File: config.mk
export PLATFORM = asap7
export DESIGN_NAME = fifo_word_packer
export DESIGN_NICKNAME = d
export VERILOG_FILES = /design/src/rtl/fifo_word_packer.sv
export SDC_FILE = /design/constraint.sdc
export NUM_CORES = 1
export LEC_CHECK = 0
export ABC_AREA = 1
export BUFFER_PORTS_ARGS = -buffer_cell BUFx4_ASAP7_75t_R
export CAP_MARGIN = 15
export CORE_MARGIN = 1
export CORE_UTILIZATION = 59
export CORNER = BC
export CTS_CLUSTER_SIZE = 10
export DETAILED_ROUTE_END_ITERATION = 7
export PLACE_DENSITY = 0.8
export SLEW_MARGIN = 20
export SYNTH_ARGS = -nofsm -noshare
export SYNTH_HDL_FRONTEND = slang
export SYNTH_SLANG_ARGS = --single-unit
File: constraint.sdc
# times in ps, capacitances in fF
create_clock -name clk -period 390 [get_ports clk]
set_input_delay 58.5 -clock clk [delete_from_list [all_inputs] [get_ports clk]]
set_output_delay 58.5 -clock clk [all_outputs]
set_load 1 [all_outputs]
File: src/rtl/fifo_word_packer.sv
// Drains bytes from a synchronous FIFO read port and packs them into words on a
// valid/ready output; a flush emits any held partial word with a byte-keep mask.
module fifo_word_packer #(
    parameter int DATA_WIDTH = 8,
    parameter int WORD_BYTES = 4
) (
    input  logic                             clk,
    input  logic                             rst,
    input  logic                             fifo_empty,
    input  logic [DATA_WIDTH-1:0]            fifo_data,
    output logic                             fifo_rd_en,
    input  logic                             flush,
    output logic                             out_valid,
    input  logic                             out_ready,
    output logic [DATA_WIDTH*WORD_BYTES-1:0] out_data,
    output logic [WORD_BYTES-1:0]            out_keep
);

    localparam int CW = $clog2(WORD_BYTES + 1);
    localparam logic [CW-1:0] WB_CNT = CW'(WORD_BYTES);
    localparam logic [CW:0]   WB_OCC = (CW + 1)'(WORD_BYTES);

    logic [WORD_BYTES-1:0][DATA_WIDTH-1:0] asm_q, asm_d;
    logic [CW-1:0]                         held_q, held_d;
    logic                                  inflight_q;
    logic                                  flush_pend_q, flush_pend_d;
    logic [DATA_WIDTH*WORD_BYTES-1:0]      out_data_q, out_data_d;
    logic [WORD_BYTES-1:0]                 out_keep_q, out_keep_d;
    logic                                  out_valid_q, out_valid_d;

    logic                                  out_free;
    logic [CW:0]                           occ;
    logic [CW-1:0]                         held_cap;
    logic                                  word_done;
    logic                                  flush_ready;
    logic [DATA_WIDTH*WORD_BYTES-1:0]      part_data;
    logic [WORD_BYTES-1:0]                 part_keep;

    // Partial word is only formed with nothing in flight, so the registered
    // assembly contents and count are already final.
    generate
        for (genvar gi = 0; gi < WORD_BYTES; gi++) begin : g_part
            localparam logic [CW-1:0] IDX = CW'(gi);
            assign part_keep[gi] = (held_q > IDX);
            assign part_data[gi*DATA_WIDTH +: DATA_WIDTH] = part_keep[gi] ? asm_q[gi] : '0;
        end
    endgenerate

    always_comb begin
        out_free = !out_valid_q || out_ready;
        occ      = {1'b0, held_q} + {{CW{1'b0}}, inflight_q};
        // Only pop when the returning byte is guaranteed a slot.
        fifo_rd_en = !rst && !fifo_empty && !flush_pend_q &&
                     ((occ < WB_OCC) || ((occ == WB_OCC) && out_free));

        asm_d = asm_q;
        for (int i = 0; i < WORD_BYTES; i++) begin
            if (inflight_q && (held_q == CW'(i))) begin
                asm_d[i] = fifo_data;
            end
        end
        held_cap    = held_q + {{(CW-1){1'b0}}, inflight_q};
        held_d      = held_cap;
        word_done   = (held_cap == WB_CNT);
        flush_ready = flush_pend_q && !inflight_q;

        out_data_d   = out_data_q;
        out_keep_d   = out_keep_q;
        out_valid_d  = out_valid_q;
        flush_pend_d = flush_pend_q;

        if (out_valid_q && out_ready) begin
            out_valid_d = 1'b0;
        end

        // A completed full word always goes out before a pending flush resolves.
        if (word_done) begin
            if (out_free) begin
                out_data_d  = asm_d;
                out_keep_d  = '1;
                out_valid_d = 1'b1;
                held_d      = '0;
            end
        end else if (flush_ready) begin
            if (held_q == '0) begin
                flush_pend_d = 1'b0;
            end else if (out_free) begin
                out_data_d   = part_data;
                out_keep_d   = part_keep;
                out_valid_d  = 1'b1;
                held_d       = '0;
                flush_pend_d = 1'b0;
            end
        end

        if (flush) begin
            flush_pend_d = 1'b1;
        end
    end

    always_ff @(posedge clk or posedge rst) begin
        if (rst) begin
            asm_q        <= '0;
            held_q       <= '0;
            inflight_q   <= 1'b0;
            flush_pend_q <= 1'b0;
            out_data_q   <= '0;
            out_keep_q   <= '0;
            out_valid_q  <= 1'b0;
        end else begin
            asm_q        <= asm_d;
            held_q       <= held_d;
            inflight_q   <= fifo_rd_en;
            flush_pend_q <= flush_pend_d;
            out_data_q   <= out_data_d;
            out_keep_q   <= out_keep_d;
            out_valid_q  <= out_valid_d;
        end
    end

    assign out_data  = out_data_q;
    assign out_keep  = out_keep_q;
    assign out_valid = out_valid_q;

endmodule

# After elaboration in Yosys (flattened, before gate mapping)

Index checks and enable logic that the tools add are counted.

Register bits after elaboration: 74
Bits in latches: 0
Memory bits (writable): 0
ROM bits: 0
Input port bits: 13
Output and inout port bits: 38
Logic and storage cells: 81
Memories kept: 0

Add/subtract/negate cells: 2
Multipliers: 0
Divide/modulo/power cells: 0
$lt $le $gt $ge: 5
Eq/ne operators: 9
Shifts and indexed selects: 0
Mux-type cells: 32
Bitwise operators: 0
Reduce and logical (&&, ||, !) cells: 23

Operators by type and width:

| operator             | number |
|---|---|
| $mux W32             | 5 |
| $mux W8              | 8 |
| $mux W4              | 5 |
| $mux W3              | 4 |
| $logic_and A1 B1 Y1  | 10 |
| $mux W1              | 10 |
| $eq A3 B2 Y1 const B | 2 |
| $gt A3 B1 Y1 const B | 2 |
| $gt A3 B2 Y1 const B | 2 |
| $ne A2 B2 Y1 const B | 3 |
| $logic_not A1 Y1     | 5 |
| $add A3 B1 Y4        | 1 |
| $eq A4 B3 Y1 const B | 1 |
| $lt A4 B3 Y1 const B | 1 |
| $reduce_and A4 Y1    | 1 |
| $reduce_bool A2 Y1   | 2 |
| $add A3 B1 Y3        | 1 |
| $eq A3 B1 Y1 const B | 1 |
| $eq A3 B3 Y1 const B | 1 |
| $logic_not A3 Y1     | 1 |
| $ne A3 B2 Y1 const B | 1 |
| $reduce_and A3 Y1    | 1 |
| $reduce_bool A3 Y1   | 1 |
| $logic_or A1 B1 Y1   | 2 |

# Depth between registers and ports, before layout

Gate-level depths: netlist of the first run.

Word-level depth: 7
Depth in mapped cells: 9
Mapped depth without buffers: 7

# Worst setup path after synthesis of the first run

OpenSTA, ideal clock, no wires.

Path type: input port to output port
From: input rst
To: output fifo_rd_en
Data arrival time: 281.8 ps
Data required time: 331.5 ps
Path slack: 49.7 ps
Stages: 3
Buffers on the path: 0
Path through: INVx1 -> AND3x1 -> OA21x2

Word-level cells in the longest chain between the ends: 4

Ends and longest elaborated chain:

| item                              | line | RTL |
|---|---|---|
| start: declaration                | 8    | `input logic rst,` |
| $logic_not A1 Y1 (no line)        | -    |  |
| $logic_and A1 B1 Y1 (3 in series) | 53   | `fifo_rd_en = !rst && !fifo_empty && !flush_pend_q &&` |
| end: declaration                  | 11   | `output logic fifo_rd_en,` |

Every way passes these cells.

# Worst setup path in the final report of the first run

From: register held_q[1]
To: output fifo_rd_en

Word-level cells in the longest chain between the ends: 5
Elaborated cells on any way between the ends: 6
Classes of those cells: 1 x add/sub; 1 x order compare; 1 x eq/ne; 3 x reduce/logical

Ends and longest elaborated chain:

| item                                                 | line | RTL |
|---|---|---|
| start: declaration                                   | 24   | `logic [CW-1:0] held_q, held_d;` |
| start signal: assignment                             | 112  | `held_q <= held_d;` |
| $add A3 B1 Y4 *                                      | 51   | `occ = {1'b0, held_q} + {{CW{1'b0}}, inflight_q};` |
| branches (longest 2 deep; another with $lt A4 B3 Y1) | -    |  |
| $logic_or A1 B1 Y1 *                                 | 54   | `((occ < WB_OCC) \|\| ((occ == WB_OCC) && out_free));` |
| $logic_and A1 B1 Y1 *                                | 53   |  |

Every way passes the cells marked *.

==> reports/metrics.yaml, run 1 <==
worstPathArrival_ps: 296
cts_tree: "done"
initial_core_util_pct: 60.39
port_buffers: 50
io_pins: 51
pwr-share-comb_pct: 18.0
core_sq_um: 95.53
power.density_nw_per_um2: 7450
p_sw_uw: 168.6
synth_seq_cells: 74
synth_area_sq_um: 57.69
grt_pass1_wl_um: 1607
worst-slew-pin-transition_ps: 182.4
r2r-end: "out_data[3]"
die-area_sq_um: 141.3
wl_m2_um: 346
clk_latency_ps: 46
drtIter0Drc: 118
dp_hpwl_um: 690.5
grt_pass1_vias: 3400
ys.warnings.count: 1
highest_layer: "M5"
crit_required_ps: 332
final_common_cell: "OAI21x1"
worstSetupPathType: "register to output port"
finalCritPeriodShare_pct: 91.01
grt_usage_pct: 9.069
layout_common_cells: "OAI21x1, DFFASRHQNx1, TIEHIx1"
fmax_mhz: 2817
avgSynthCellArea_sq_um: 0.1464
clockRootBuffer: "BUFx2"
r2r_start: "held_q[1]"
die_h_um: 11.89
ir_worst_vdd_uv: 2586
pwr-share-clk_pct: 37.1
yosys.area.top_type: "DFFASRHQNx1"
setup_viol: 0
synth-seq-area-share_pct: 48.62
r2r_cells: 7
fin_ws_ps: 35.05
dieWidth_um: 11.89
dr.pass1.iters: 2
final.setup_skew_ps: 4.157
sw_frac_of_total_pct: 33.63
slew_headroom_pct: 43.00
fin_nets: 523
grt_max_degree: 57
cts_setup_buffers: 0
cts.reportedPaths.clkPinSlew_ps: 29
min_period_ps: 354.9
n_antenna_cell: 0
fillers: 522
cts_buffer_depth: 2
finalMaxSlewViolations: 0
rsz0062_at_grt: "false"
hold_slack_ps: 22.99
cts_buffers: 9
ant_nets: 0
layout-drive-gt1-share_pct: 20.19
fin_util_pct: 70.45
r2r_setup_slack_ps: 101
cp_max_fo: 17
setup_tns_ps: 0
p_int_uw: 332.7
postCtsHoldBufs: 0
seqPwrFrac_pct: 44.9
async_flop_share_pct: 100.0
crit_path_start_kind: "register"
netlist_instances: 394
num_vias: 3625
p_leak_uw: 0.03350
dr_wl_m3_um: 482
drcViolationCount: 0
yosys_most_used_dff: "DFFASRHQNx1"
gp_congestion: 0.5612
h-tree-depth: 3
wl_per_cell_um: 1.646
dpl_cell_area_sq_um: 65.70
post_cts_resized: 0
outcome: "finished clean"
maxCapViolations: 0
design_area_sq_um: 67.30
area_delta_synth_final_pct: 16.65
end_kind: "output port"
fp-row-count: 36
cts_sinks: 74
holdCritPathClass: "input port to async pin"
preCtsSetupSlack_ps: 89.71
hold_viol_final: 0
routed_via_density: 6.175
wl_um: 966
m4_length_um: 96
synth.top_cell.area_share_pct: 48.62
yosys.cell_types.count: 26
overflow: 0
synth_top_cells_by_area: "DFFASRHQNx1, OAI21x1, INVx1, NAND2x1, NOR2x1"
-- per-stage QoR --
step	total power [uW]	instances
global placement	319.9	571
CTS	501.9	587
floorplan	307.5	467
global route	517.5	587
finish	501.4	587
detailed placement	321.1	571
-- per-layer routing --
| metal | track usage (%) | vias up |
|---|---|---|
| M1 | - | 1390 |
| M2 | 20.51 | 1999 |
| M3 | 18.47 | 194 |
| M4 | 2.660 | 42 |
| M5 | 3.025 | 0 |
| M6 | 0 | 0 |
| M7 | 0 | - |
-- cells by family after synthesis --
logic type / count (synthesis) / share of synthesized area, %
compound gates: 138 / 26.36
buf+inv: 98 / 10.84
other cells: 1 / 0.07582
flops: 74 / 48.62
xor+xnor: 1 / 0.2780
simple gates: 82 / 13.82
-- synth_stat cells, drive strengths merged (2+ instances only) --
library cell / count
AND2: 3
BUF: 23
AND3: 2
OA21: 9
INV: 75
AO21: 26
AOI21: 3
DFFASRHQN: 74
NAND3: 2
NOR3: 3
NOR2: 28
OR2: 9
OAI21: 100
NAND2: 34
-- critical path: stages (launching register included) --
cell         delay, ps
DFFASRHQNx1         69
INVx2               22
NAND3x2             46
NAND2x2             18
NAND2x2             28
NOR2x1              24
OA21x2              22
BUFx4               18
-- how the worst max path moves through the flow --
stage	startpoint	to	slack (ps)	cells after the start
finish	held_q[1]	fifo_rd_en	35	7
global route	held_q[1]	fifo_rd_en	24	7
CTS	held_q[1]	fifo_rd_en	36	7
detailed placement	held_q[1]	fifo_rd_en	90	7
global placement	held_q[1]	fifo_rd_en	94	7
floorplan	rst	fifo_rd_en	50	3
-- area by class of cell --
cell class	count	area [sq um]	area share (%)
multi-input cells	221	23.34	34.68
clock buffers	13	1.371	2.036
tie cells	74	3.237	4.809
well taps	72	2.100	3.120
repair buffers	55	5.599	8.319
inverters	75	3.368	5.004
flip-flops and latches	74	28.05	41.68
clock inverters	3	0.2333	0.3466
-- state kept, by name, summed over array words and instances, names as in the netlist --
name	count
asm_q	32
flush_pend_q	1
held_q	3
inflight_q	1
out_data	32
out_keep	4
out_valid	1
-- power groups by stage --
stage               sequential (uW)  combinational, uW  clock (uW)
floorplan                       230               77.5           0
global placement                231               88.8           0
detailed placement              231               89.8           0
CTS                             225               90.1         187
global route                    226               94.8         197
finish                          225               90.0         186
(Power assumes the default switching activity.)
==> run 2: changes to the inputs <==
CELL_PAD_IN_SITES_DETAIL_PLACEMENT = 2   (was not set)
CELL_PAD_IN_SITES_GLOBAL_PLACEMENT = 2   (was not set)
CORE_UTILIZATION = 40   (was 59)
CTS_BUF_LIST = BUFx4_ASAP7_75t_R BUFx8_ASAP7_75t_R BUFx16f_ASAP7_75t_R   (was not set)
GPL_TIMING_DRIVEN = 0   (was not set)
PLACE_DENSITY = 0.79   (was 0.8)
==> reports/metrics.yaml, run 2 (same netlist as run 1, synthesis figures left out) <==
final.setup_skew_ps: 2.956  # -1.201 ps
critical_path_buf_inv_count: 3  # +1
hold_viol_final: 0  # unchanged
worstSetupPathType: "register to output port"
final_common_cell: "OAI21x1"
maxCapViolations: 0  # unchanged
holdCritPathClass: "input port to register"
num_vias: 3805  # +5.0%
r2r_cells: 8  # +1
fin_util_pct: 49.87  # -21 points
drcViolationCount: 0  # unchanged
finalMaxSlewViolations: 0  # unchanged
sw_frac_of_total_pct: 34.54  # +0.91 points
dieWidth_um: 14.01  # +18%
setup_viol: 0  # unchanged
min_path_cells: 3
r2r-end: "out_data[28]"
cts_tree: "done"
grt_usage_pct: 8.111  # -0.96 points
min_to: "flush_pend_q"
p_sw_uw: 176.8  # +4.8%
cts.reportedPaths.clkPinSlew_ps: 18  # -11 ps
outcome: "finished clean"
design_area_sq_um: 70.70  # +5.0%
dp_hpwl_um: 946.9  # +37%
pwr-share-clk_pct: 36.3  # -0.8 points
wl_um: 1219  # +26%
die_h_um: 14.01  # +18%
cpMaxStageDelayCell: "DFFASRHQNx1"
hold_slack_ps: 24.84  # +1.857 ps
worst-slew-pin-transition_ps: 87.54  # -94.85 ps
dpl_cell_area_sq_um: 69.15  # +5.3%
pwr-share-comb_pct: 19.7  # +1.7 points
initial_core_util_pct: 40.69  # -20 points
area_delta_synth_final_pct: 22.54
fin_nets: 543  # +3.8%
seqPwrFrac_pct: 44.1  # -0.8 points
crit_path_start_kind: "register"
io_pins: 51  # unchanged
postCtsHoldBufs: 0  # unchanged
port_buffers: 50  # unchanged
dp_cells: 607  # +6.3%
rsz0062_at_grt: "false"
finalCritPeriodShare_pct: 82.58  # -8.4 points
cts_sinks: 74  # unchanged
cts_buffer_depth: 2  # unchanged
power.density_nw_per_um2: 7237  # -2.9%
max_stage_delay_ps: 42  # -26 ps
worstPathArrival_ps: 264  # -33 ps
cp_max_fo: 9  # -8
gp_congestion: 0.5235  # -6.7%
p_leak_uw: 0.03827  # +14%
drtIter0Drc: 59  # -50%
crit_top_cell: "NAND2x2"
core_sq_um: 141.8  # +48%
fp-row-count: 44  # +22%
overflow: 0  # unchanged
cts_setup_buffers: 0  # unchanged
die-area_sq_um: 196.3  # +39%
fmax_mhz: 3105  # +10%
grt_pass1_wl_um: 1960  # +22%
h-tree-depth: 3  # unchanged
p_int_uw: 334.9  # +0.64%
wl_per_cell_um: 1.957  # +19%
fin_cells: 623  # +6.1%
crit_required_ps: 332  # about the same
r2r_start: "held_q[1]"
ant_nets: 0  # unchanged
min-delay-start: "flush"
routed_via_density: 6.108  # -1.1%
critPathTopFamily: "simple AND/OR/NAND/NOR gates"
slew_headroom_pct: 72.64  # +30 points
dr.pass1.iters: 3  # +1
grt_pass1_vias: 3862  # +14%
r2r_setup_slack_ps: 158  # +57 ps
path_cells: "BUFx4f > INVx2 > NAND3x2 > NAND2x2 > NAND2x2 > NOR2x1 > OA21x2 > BUFx4"
post_cts_resized: 0  # unchanged
cts_buffers: 9  # unchanged
end_kind: "output port"
min_period_ps: 322.1  # -32.89 ps
n_antenna_cell: 0  # unchanged
grt_max_degree: 36  # -37%
layout-drive-gt1-share_pct: 23.18  # +3.0 points
clockRootBuffer: "BUFx4"
ir_worst_vdd_uv: 1669  # -35%
layout_common_cells: "OAI21x1, DFFASRHQNx1, TIEHIx1"
clk_latency_ps: 48  # +2 ps
==> run 2: cell types whose count changed in the layout (fill, tap and decap cells not counted) <==
cell,previous run,this run
BUFx2,10,7
BUFx4f,0,2
BUFx12f,0,4
BUFx16f,0,1
BUFx6f,1,7
BUFx12,2,0
BUFx4,50,60
INVx2,4,6
==> run 2: how the worst max path moves through the flow <==
stage / slack [ps] / cells past startpoint / from / endpoint
2_1_floorplan: 50 / 3 / rst / fifo_rd_en
3_3_place_gp: -38 / 5 / rst / fifo_rd_en
3_5_place_dp: 120 / 8 / held_q[1] / fifo_rd_en
4_1_cts: 66 / 8 / held_q[1] / fifo_rd_en
5_1_grt: 53 / 8 / held_q[1] / fifo_rd_en
6_report: 68 / 8 / held_q[1] / fifo_rd_en
==> run 2: per-stage QoR <==
stage / setup TNS, ps / power [uW] / setup slack [ps]
2_1_floorplan: 0 / 307.5 / 49.70
3_3_place_gp: -37.96 / 328.9 / -37.96
5_1_grt: 0 / 528.8 / 53.43
6_report: 0 / 511.7 / 67.94
4_1_cts: 0 / 514.5 / 66.05
3_5_place_dp: 0 / 332.3 / 120.4
==> run 2: area by class of cell <==
class,count,area [sq um]
buffer,23,2.901
clock buffer,11,1.196
clock inverter,5,0.3499
fill,966,71.08
inverter,75,3.368
multi-input combinational,221,23.34
sequential,74,28.05
tap,88,2.566
tie,74,3.237
timing repair buffer,52,5.686
==> run 2: metal layers <==
layer	wire, um	GRT usage, %
M2	478	17.09
M4	55	1.728
M3	643	17.61
M5	42	2.929
M6	0	0
M7	0	0
==> run 2: tightest hold or removal path, stage by stage <==
cell and delay [ps]:
BUFx4 15, INVx1 6, OAI21x1 5
==> run 2: power groups by stage <==
| stage | combinational [uW] | sequential (uW) | clock, uW |
|---|---|---|---|
| 6_report | 101 | 226 | 186 |
| 5_1_grt | 106 | 226 | 196 |
| 4_1_cts | 101 | 226 | 187 |
| 3_5_place_dp | 101 | 231 | 0 |
| 3_3_place_gp | 97.2 | 232 | 0 |
| 2_1_floorplan | 77.5 | 230 | 0 |
==> run 3: changes to the inputs <==
CORE_UTILIZATION = 36   (was 40)
PLACE_DENSITY = 0.75   (was 0.79)
clock period = 269 ps   (was 390 ps; I/O delays follow)
==> reports/metrics.yaml, run 3 (same netlist as run 1, synthesis figures left out) <==
dpl_cell_area_sq_um: 68.69  # -0.67%
critPathTopFamily: "buffers and inverters"
die-area_sq_um: 214.9  # +9.5%
p_leak_uw: 0.03894  # +1.8%
wl_um: 1244  # +2.1%
routed_via_density: 5.968  # -2.3%
critPathLaunch: "inflight_q"
r2r-end: "out_data[16]"
fillers: 1016  # +5.2%
io_pins: 51  # unchanged
r2r_cells: 10  # +2
grt_usage_pct: 7.529  # -0.58 points
ant_nets: 0  # unchanged
design_area_sq_um: 71.31  # +0.87%
min_to: "flush_pend_q"
cts_sinks: 74  # unchanged
crit_top_cell: "NAND2x2"
layout-drive-gt1-share_pct: 24.35  # +1.2 points
final.setup_skew_ps: 3.279  # +0.3225 ps
dieWidth_um: 14.66  # +4.6%
fp-row-count: 46  # +4.5%
finalMaxSlewViolations: 0  # unchanged
crit_path_start_kind: "register"
overflow: 0  # unchanged
h-tree-depth: 3  # unchanged
critical_path_buf_inv_count: 3  # unchanged
postCtsHoldBufs: 0  # unchanged
wl_per_cell_um: 1.975  # +0.92%
multiInputGateArea_sq_um: 23.52  # +0.75%
fmax_mhz: 3865
finalCritPeriodShare_pct: 96.19
gp_congestion: 0.5302  # +1.3%
port_buffers: 50  # unchanged
layout_common_cells: "OAI21x1, DFFASRHQNx1, TIEHIx1"
n_antenna_cell: 0  # unchanged
path_cells: "BUFx6f > INVx2 > NAND2x2 > OAI21x1 > NAND2x2 > NAND2x2 > NOR2x2 > OA21x2 > BUFx4"
end_kind: "output port"
cts_buffer_depth: 2  # unchanged
hold_viol_final: 0  # unchanged
maxCapViolations: 0  # unchanged
dp_hpwl_um: 923.2  # -2.5%
cts_tree: "done"
cpMaxStageDelayCell: "DFFASRHQNx1"
ir_worst_vdd_uv: 2701  # +62%
cts.reportedPaths.clkPinSlew_ps: 18  # about the same
crit_required_ps: 229  # -103 ps
worstPathArrival_ps: 218  # -45 ps
max_stage_delay_ps: 44  # +2 ps
fin_nets: 546  # +0.55%
core_sq_um: 156.3  # +10%
min_path_cells: 3  # unchanged
cp_max_fo: 5  # -4
outcome: "finished clean"
holdCritPathClass: "input port to register"
min-delay-start: "flush"
initial_core_util_pct: 36.92  # -3.8 points
r2r_start: "inflight_q"
slew_headroom_pct: 70.58  # -2.1 points
drcViolationCount: 0  # unchanged
seq_area_sq_um: 28.05  # unchanged
dr.pass1.iters: 3  # unchanged
final_common_cell: "OAI21x1"
clockRootBuffer: "BUFx4"
grt_max_degree: 76  # +110%
area_delta_synth_final_pct: 23.60
grt_pass1_wl_um: 1988  # +1.4%
die_h_um: 14.66  # +4.6%
cts_buffers: 9  # unchanged
rsz0062_at_grt: "false"
setup_viol: 0  # unchanged
clk_latency_ps: 47  # about the same
cp.depth: 9  # +1
r2r_setup_slack_ps: 33  # -125 ps
power_uw: 765.1  # +50%
min_period_ps: 258.7
grt_pass1_vias: 3806  # -1.5%
drtIter0Drc: 125  # +110%
power.density_nw_per_um2: 10730  # +48%
worst-slew-pin-transition_ps: 94.13  # +6.589 ps
num_vias: 3760  # -1.2%
worstSetupPathType: "register to output port"
-- run 3: changes by cell type in the layout (fill, tap and decap cells not counted), sizes merged --
cell,change
INV,-3
BUF,+6
-- run 3: worst max path at each step --
| stage | to | slack [ps] |
|---|---|---|
| final | fifo_rd_en | 10 |
| after global routing | fifo_rd_en | 0.4 |
| after CTS | fifo_rd_en | 3 |
| after detailed placement | fifo_rd_en | -13 |
| after global placement | fifo_rd_en | -13 |
| after floorplan | fifo_rd_en | 51 |
-- run 3: area by class of cell --
class	count	share of cell area (%)
flip-flops and latches	74	39.34
multi-input cells	221	32.98
repair buffers	56	8.219
inverters	75	4.784
tie cells	74	4.539
plain buffers	22	3.905
well taps	92	3.762
clock buffers	14	2.310
clock inverters	2	0.1636
-- run 3: metal layers --
metal / wire length, um / GRT usage (%) / part of all wire, % / vias up
M7: 0 / 0 / 0 / -
M6: 0 / 0 / 0 / 0
M5: 41 / 2.638 / 3.3 / 0
M4: 58 / 1.917 / 4.7 / 43
M3: 646 / 15.99 / 52 / 105
M2: 497 / 16.10 / 40 / 2176
M1: - / - / - / 1436
-- run 3: through the flow --
step	setup TNS [ps]	setup WS, ps	instances	hold WS, ps	util [%]
finish	0	10.26	630	8.558	45.63
global route	0	0.4166	630	5.622	45.63
CTS	0	2.520	628	6.625	45.32
detailed placement	-12.97	-12.97	609	37.30	43.95
global placement	-12.84	-12.84	609	37.26	43.95
floorplan	0	51.38	467	36.03	-
-- run 3: power by group --
part           internal, uW  switching (uW)  total, uW  leakage (uW)
logic                  64.1            82.1        146        0.0297
registers               308            19.7        327       0.00789
clock network           149             142        291       0.00136
-- run 3: timing repair --
action	in CTS	in global routing
endpoints found under the hold margin	0	0
resized for setup	3	3
endpoints found under the setup margin	1	1
setup buffers	4	1
pin swaps	4	2
-- run 3: tightest hold or removal path: cells and delay by family --
kind	cells	cell delay [ps]
buffers and inverters	2	22
AO/OA/AOI/OAI	1	6
